==> src/rtl/cf_fft_1024_8_slot_writer.sv <==
// Eight-slot frame collector: fills slots from an input stream, then holds the frame
// until the consumer takes it. A sync sample restarts the frame at slot 0.
module cf_fft_1024_8_slot_writer #(
  parameter int unsigned WIDTH = 8
) (
  input  logic                 clock_c,
  input  logic                 reset_i,
  input  logic                 enable_i,
  input  logic                 valid_i,
  input  logic                 sync_i,
  input  logic [WIDTH-1:0]     data_i,
  output logic                 ready_o,
  output logic [8*WIDTH-1:0]   frame_o,
  output logic                 frame_valid_o,
  input  logic                 frame_ready_i,
  output logic [2:0]           index_o,
  output logic                 sync_err_o,
  output logic                 overflow_o
);

  typedef enum logic [0:0] {StFill, StHold} state_e;

  state_e           state_q;
  logic [WIDTH-1:0] slot_q [8];
  logic [2:0]       index_q;
  logic             frame_valid_q;
  logic             sync_err_q;
  logic             overflow_q;

  assign ready_o       = enable_i & (state_q == StFill);
  assign index_o       = index_q;
  assign frame_valid_o = frame_valid_q;
  assign sync_err_o    = sync_err_q;
  assign overflow_o    = overflow_q;

  always_comb begin
    frame_o = '0;
    for (int k = 0; k < 8; k++) begin
      frame_o[WIDTH*k +: WIDTH] = slot_q[k];
    end
  end

  always_ff @(posedge clock_c) begin
    if (!reset_i) begin
      state_q       <= StFill;
      index_q       <= 3'd0;
      frame_valid_q <= 1'b0;
      sync_err_q    <= 1'b0;
      overflow_q    <= 1'b0;
      for (int k = 0; k < 8; k++) begin
        slot_q[k] <= '0;
      end
    end else begin
      // The resync error is a single-cycle pulse, so it drops even while disabled.
      sync_err_q <= 1'b0;
      if (enable_i) begin
        if (valid_i && (state_q != StFill)) begin
          overflow_q <= 1'b1;
        end
        unique case (state_q)
          StFill: begin
            if (valid_i) begin
              if (sync_i) begin
                slot_q[0]  <= data_i;
                index_q    <= 3'd1;
                sync_err_q <= (index_q != 3'd0);
              end else begin
                slot_q[index_q] <= data_i;
                index_q         <= index_q + 3'd1;
                if (index_q == 3'd7) begin
                  state_q       <= StHold;
                  frame_valid_q <= 1'b1;
                end
              end
            end
          end
          StHold: begin
            if (frame_valid_q && frame_ready_i) begin
              state_q       <= StFill;
              frame_valid_q <= 1'b0;
            end
          end
          default: state_q <= StFill;
        endcase
      end
    end
  end

endmodule
==> config.mk <==
export PLATFORM = ihp-sg13g2
export DESIGN_NAME = cf_fft_1024_8_slot_writer
export DESIGN_NICKNAME = d
export VERILOG_FILES = /design/src/rtl/cf_fft_1024_8_slot_writer.sv
export SDC_FILE = /design/constraint.sdc
export NUM_CORES = 1
export LEC_CHECK = 0
export ABC_AREA = 0
export BUFFER_PORTS_ARGS = -buffer_cell sg13g2_buf_2
export CORE_AREA = 20 20 131 134
export DETAILED_ROUTE_END_ITERATION = 6
export DIE_AREA = 0 0 151 154
export GPL_TIMING_DRIVEN = 0
export MAX_ROUTING_LAYER = Metal4
export PLACE_DENSITY = 0.87
export RECOVER_POWER = 100
export SKIP_LAST_GASP = 1
export SLEW_MARGIN = 20
export SYNTH_ARGS = -nofsm -noshare
export SYNTH_HDL_FRONTEND = slang
export SYNTH_SLANG_ARGS = --single-unit
==> constraint.sdc <==
create_clock -name clock_c -period 1.06 [get_ports clock_c]
set_input_delay 0.053 -clock clock_c [delete_from_list [all_inputs] [get_ports clock_c]]
set_output_delay 0.053 -clock clock_c [all_outputs]
set_load 0.05 [all_outputs]
==> flow_summary.toml, run 1 <==
[run_status]
status = "complete, but fails checks"
violations = "fanout limit, setup timing"

[finish]
layout-drive-gt1-share_pct = 35.5
fill_cells = 528
fin_nets = 564
fin_area_mm2 = 0.00884
area_growth_pct = 53.4
diodes = 0
layout.cells.non_filler = 563

[placed_design]
hpwl_mm = 10.1
port-buffer-count = 83
dp.cells = 490
place_worst_setup_slack_ns = -0.535
placed_area_mm2 = 0.00720
place_congestion = 0.641

[synthesis]
yosysMostFrequentCell = "nand2_1"
ys_types = 23
yosys_register_bits = 71
synth_top_cell_area_share_pct = 60.4
synthCells = 319
ys.flop_type = "dfrbpq_1"
synth_largest_area_cell = "dfrbpq_1"
synth_area_mm2 = 0.00576
ys_warn_count = 1
synth_common_cells = "nand2_1 (106), dfrbpq_1 (71), o21ai_1 (50), a21oi_1 (14), nand2b_1 (13)"
avgSynthCellArea_um2 = 18.1
synthTopCellsByArea = "dfrbpq_1 (60%), nand2_1 (13%), o21ai_1 (7.9%)"
ys_seq_area_share_pct = 60.4

[die]
dieHeight_um = 154
rows = 29
die_x_um = 151
dieArea_mm2 = 0.0233
core_mm2 = 0.0121
io_pins = 85
start_util_pct = 47.6
tap_cells = 0

[critical_path]
reg2reg_from = "state_q"
critical-path-slowest-cell = "dfrbpq_2"
worstPathCellList = "nand2b_2, buf_8, buf_16, nor4_2, buf_2, buf_8, buf_16, nand2_2, o21ai_1"
path_buf_inv = 5
cp-end-kind = "flop"
rrSetupSlack_ns = -0.08
critical_path.startpoint = "state_q"
crit_fanout = 8
required_ns = 1.25
start_kind = "flop"
critPathTopFamily = "buffers and inverters"
critPathMaxStageDelay_ns = 0.18
path_class = "reg -> reg"
cp.arrival_ns = 1.33

[pwr]
p_leak_nw = 280
power_density_mw_per_mm2 = 677
ir_drop_mv = 7.75
p_total_mw = 5.98

[global_route]
grt-ovfl-total = 0
grt_pass1_vias = 3049
grt_first_pass_wirelength_mm = 22.2
antenna_found_initial = 0
grt_usage_pct = 12.1
grt_start_max_net_pins = 17

[timing]
fmax_mhz = 878
slew_violations = 0
finalCritPeriodShare_pct = 107
hold_viol_final = 0
final.setup.worst_slack_ns = -0.0794
setup_tns_ns = -0.968
maxSlewHeadroom_pct = 89.9
fin_skew_ns = 0.00532
setup_violations = 36
rsz0062_at_grt = "true"
worst_pin_slew_ns = 0.253
drv_fanout = 1
min_period_ns = 1.14

[drt]
drt_pass1_iterations = 4
vias = 2899
drc = 0
avgRoutedWirePerCell_um = 26.6
detail-route-antenna-nets = 0
drt-vias-per-instance = 5.15
drt-total-wl_mm = 15.0
drt-initial-drc-count = 163

[min_path]
hp-start = "reset_i"
hp-class = "in -> reg"

[clock_tree]
cts_max_level = 4
tritoncts = "built"
clk_pin_slew_ns = 0.03
clock_latency_ns = 0.34
numCtsBuffers = 17
clock_sinks = 71
clk_path_buf_depth = 2
cts_root_buf = "buf_4"

[job]
cap_viol_max_count = 0
[power breakdown]
group / switching [mW] / internal [mW]
clock: 0.767 / 1.23
sequential: 0.00807 / 3.65
combinational: 0.210 / 0.121
[cell families (layout without fill, tap and decap cells)]
family                 count (synthesis)  in the layout  synth area share, %
AOI/OAI and AO/OA                     64             64                 10.1
buffers and inverters                 22            196                 4.63
DFF                                   71             71                 60.4
muxes                                  8              8                 2.52
other                                  1             71                0.126
and+or+nand+nor                      153            153                 22.2
[state kept, by name (all words and copies together) (netlist names)]
register and flops:
overflow_o 1, index_o 3, state_q 1, slot_q 64, frame_valid_o 1, sync_err_o 1
[layout make-up]
type,count,area (um2),share of cell area (%)
plain buffers,16,270,3.06
tie cells,71,515,5.83
repair buffers,143,1830,20.7
clock buffers,23,435,4.93
flip-flops and latches,71,3490,39.4
clock inverters,9,49.0,0.554
multi-input cells,225,2220,25.1
inverters,5,27.2,0.308
[worst min-delay path, stage by stage]
cell	delay (ns)
buf_8	0.06
buf_1	0.10
nand2_1	0.05
o21ai_1	0.06
[final timing paths]
path                  endpoint  cells after the start
hold reg to reg     overflow_o                      2
setup / recovery  slot_q[4][6]                      9
hold / removal    slot_q[5][0]                      4
setup reg to reg  slot_q[4][6]                      9
[per-layer routing]
metal	vias to the layer above	GRT usage, %	wire length [um]
Metal3	56	13.1	6100
Metal2	1324	23.1	8400
Metal5	-	-	0
Metal1	1519	-	-
Metal4	0	0	461
[through the flow]
stage	utilization (%)	hold slack, ns
final	73.0	0.0275
after CTS	70.5	-0.0215
after floorplan	-	0.142
after global placement	58.4	0.259
after global routing	73.0	0.0129
after detailed placement	59.5	0.270
[timing repair]
| item | in CTS | in global routing |
|---|---|---|
| endpoints found under the hold margin | 47 | 2 |
| pin swaps | 13 | 12 |
| setup endpoints to repair | 70 | 69 |
| hold buffers | 13 | 1 |
| setup buffers | 23 | 6 |
| gates resized for setup | 68 | 44 |
[placed cells by master (no fill, tap or decap)]
cell and count:
a21oi_1 7, a21oi_2 7, and2_1 8, buf_1 33, buf_16 8, buf_2 85
buf_4 6, buf_8 36, dfrbpq_1 67, dfrbpq_2 4, dlygate4sd3_1 14, inv_1 14
mux2_1 8, nand2_1 65, nand2_2 41, nand2b_1 10, nand2b_2 3, nand3_1 4
nand3b_1 1, nand4_1 1, nor2_1 5, nor2_2 1, nor3_1 1, nor3_2 4
nor4_1 1, nor4_2 5, o21ai_1 50, or2_1 2, or3_1 1, tiehi 71
Note: power is estimated with default switching activity, not from simulation.
==> run 2: changes to the inputs <==
--- a/config.mk
+++ b/config.mk
@@ -5,14 +5,14 @@
 export SDC_FILE = /design/constraint.sdc
 export NUM_CORES = 1
 export LEC_CHECK = 0
-export ABC_AREA = 0
+export ABC_AREA = 1
 export BUFFER_PORTS_ARGS = -buffer_cell sg13g2_buf_2
-export CORE_AREA = 20 20 131 134
+export CORE_AREA = 20 20 120 123
 export DETAILED_ROUTE_END_ITERATION = 6
-export DIE_AREA = 0 0 151 154
+export DIE_AREA = 0 0 140 143
 export GPL_TIMING_DRIVEN = 0
 export MAX_ROUTING_LAYER = Metal4
-export PLACE_DENSITY = 0.87
+export PLACE_DENSITY = 0.95
 export RECOVER_POWER = 100
 export SKIP_LAST_GASP = 1
 export SLEW_MARGIN = 20
==> constraint.sdc (replaced) <==
create_clock -name clock_c -period 1.5 [get_ports clock_c]
set_input_delay 0.075 -clock clock_c [delete_from_list [all_inputs] [get_ports clock_c]]
set_output_delay 0.075 -clock clock_c [all_outputs]
set_load 0.05 [all_outputs]
==> run 2 against run 1 <==
Effect of this change:
- the flow finishes with violations (fanout limit)
- utilization increased by 2.1 points
- sequential power decreased by 29%
- cell count is 9.4% lower
- count of clock-buffer cells in the layout shrank 6
- clock power fell by 33%
- first-iteration DRC count rose by 40%
- synthesized cell count decreased by 6.0%
- register-to-register slack gained 0.21 ns
- worst setup slack improved by 0.19 ns
- sequential share of layout area is 7.8 points higher
- via count shrank 1.7%
- power down 31%
==> flow_summary.toml, run 2 <==
[global_route]
grt_usage_pct = 13.2
grt-ovfl-total = 0
grt_start_max_net_pins = 17
antenna_found_initial = 0
grt_pass1_vias = 2826
grt_first_pass_wirelength_mm = 20.4

[placed_design]
place_congestion = 0.658
dp.cells = 470
place_worst_setup_slack_ns = 0.187
port-buffer-count = 83
hpwl_mm = 9.74
placed_area_mm2 = 0.00690

[synthesis]
ys_types = 20
yosysMostFrequentCell = "dfrbpq_1"
avgSynthCellArea_um2 = 18.4
synth_top_cell_area_share_pct = 63.1
synth_common_cells = "dfrbpq_1 (71), nand3_1 (61), o21ai_1 (42), nand2_1 (39), nand2b_1 (16)"
yosys_register_bits = 71
synthTopCellsByArea = "dfrbpq_1 (63%), nand3_1 (10%), o21ai_1 (6.9%)"
ys_warn_count = 1
synthCells = 300
ys.flop_type = "dfrbpq_1"
synth_area_mm2 = 0.00552
ys_seq_area_share_pct = 63.1
synth_largest_area_cell = "dfrbpq_1"

[die]
die_x_um = 140
dieHeight_um = 143
dieArea_mm2 = 0.0200
rows = 26
start_util_pct = 56.2
io_pins = 85
core_mm2 = 0.00981
tap_cells = 0

[timing]
maxSlewHeadroom_pct = 89.9
finalCritPeriodShare_pct = 92.8
worst_pin_slew_ns = 0.253
drv_fanout = 1
final.setup.worst_slack_ns = 0.108
slew_violations = 0
setup_tns_ns = 0
min_period_ns = 1.39
holdWs_ns = 0.0276
rsz0062_at_grt = "false"
fmax_mhz = 718
fin_skew_ns = 0.00357
hold_viol_final = 0
setup_violations = 0

[run_status]
violations = "fanout limit"
status = "complete, but fails checks"

[clock_tree]
cts_root_buf = "buf_4"
clk_pin_slew_ns = 0.03
clock_sinks = 71
clk_path_buf_depth = 2
clock_latency_ns = 0.33
cts_max_level = 4
numCtsBuffers = 17
tritoncts = "built"

[finish]
final_common_cell = "buf_1"
largest_reg_flops = 64
area_growth_pct = 33.6
fin_util_pct = 75.1
layout.cells.non_filler = 510
final_cell_mix = "buf_1 (103), dfrbpq_1 (71), tiehi (71)"
largest_register = "slot_q"
layout-drive-gt1-share_pct = 7.06
diodes = 0
fin_nets = 517
fin_area_mm2 = 0.00737

[pwr]
p_leak_nw = 196
p_total_mw = 4.10
ir_drop_mv = 8.16
power_density_mw_per_mm2 = 557

[critical_path]
crit_fanout = 8
required_ns = 1.69
start_kind = "input port"
path_class = "in -> reg"
cp.arrival_ns = 1.58
cp-end-kind = "flop"
r2r_cells = 7

[drt]
avgRoutedWirePerCell_um = 25.8
drc = 0
detail-route-antenna-nets = 0
drt-vias-per-instance = 5.59
drt_pass1_iterations = 4
vias = 2851
drt-initial-drc-count = 229
drt-total-wl_mm = 13.2

[min_path]
hold_depth = 4
hp-class = "in -> reg"

[job]
cap_viol_max_count = 0
==> run 2: worst paths after layout <==
check	slack (ns)	to	startpoint
min	0.03	state_q	frame_ready_i
min reg2reg	0.29	slot_q[1][6]	slot_q[1][6]
max reg2reg	0.13	slot_q[3][5]	index_o[1]
max	0.11	slot_q[5][5]	reset_i
==> run 2: final cells by class <==
| type | instances | area [um2] |
|---|---|---|
| fill | 448 | 2450 |
| sequential | 71 | 3480 |
| tie | 71 | 515 |
| clock inverter | 9 | 49.0 |
| clock buffer | 17 | 392 |
| inverter | 15 | 81.6 |
| multi-input combinational | 195 | 1710 |
| timing repair buffer | 114 | 976 |
| buffer | 18 | 161 |
==> run 2: metal layers <==
metal	GRT usage, %	wire length, um	up-vias
Metal1	-	-	1428
Metal2	27.2	7160	1315
Metal3	12.5	5260	108
Metal4	0	741	0
Metal5	-	0	-
==> run 2: worst max-delay path, cell delays in order <==
cell	delay (ns)
dlygate4sd3_1	0.34
buf_1	0.17
nand3_1	0.17
nor2b_2	0.09
buf_8	0.10
nand2_1	0.18
buf_1	0.15
buf_1	0.16
o21ai_1	0.14
==> run 2: kinds of logic (layout without fill, tap and decap cells) <==
| kind of cell | after synthesis | count (layout) | share of synthesized area, % |
|---|---|---|---|
| DFF | 71 | 71 | 63.1 |
| buffers and inverters | 33 | 173 | 5.46 |
| and+or+nand+nor | 149 | 149 | 23.7 |
| other | 1 | 71 | 0.132 |
| AOI/OAI and AO/OA | 46 | 46 | 7.66 |
==> run 2: power by group <==
group          switching (mW)  internal, mW
Sequential            0.00696          2.58
Combinational           0.129        0.0511
Clock                   0.512         0.820
==> run 2: timing repair <==
| item | 4_1_cts | 5_1_grt |
|---|---|---|
| resized for setup | 0 | 1 |
| endpoints found under the setup margin | 0 | 2 |
| hold buffers | 14 | 0 |
| setup buffers | 0 | 0 |
| hold endpoints to repair | 30 | 0 |
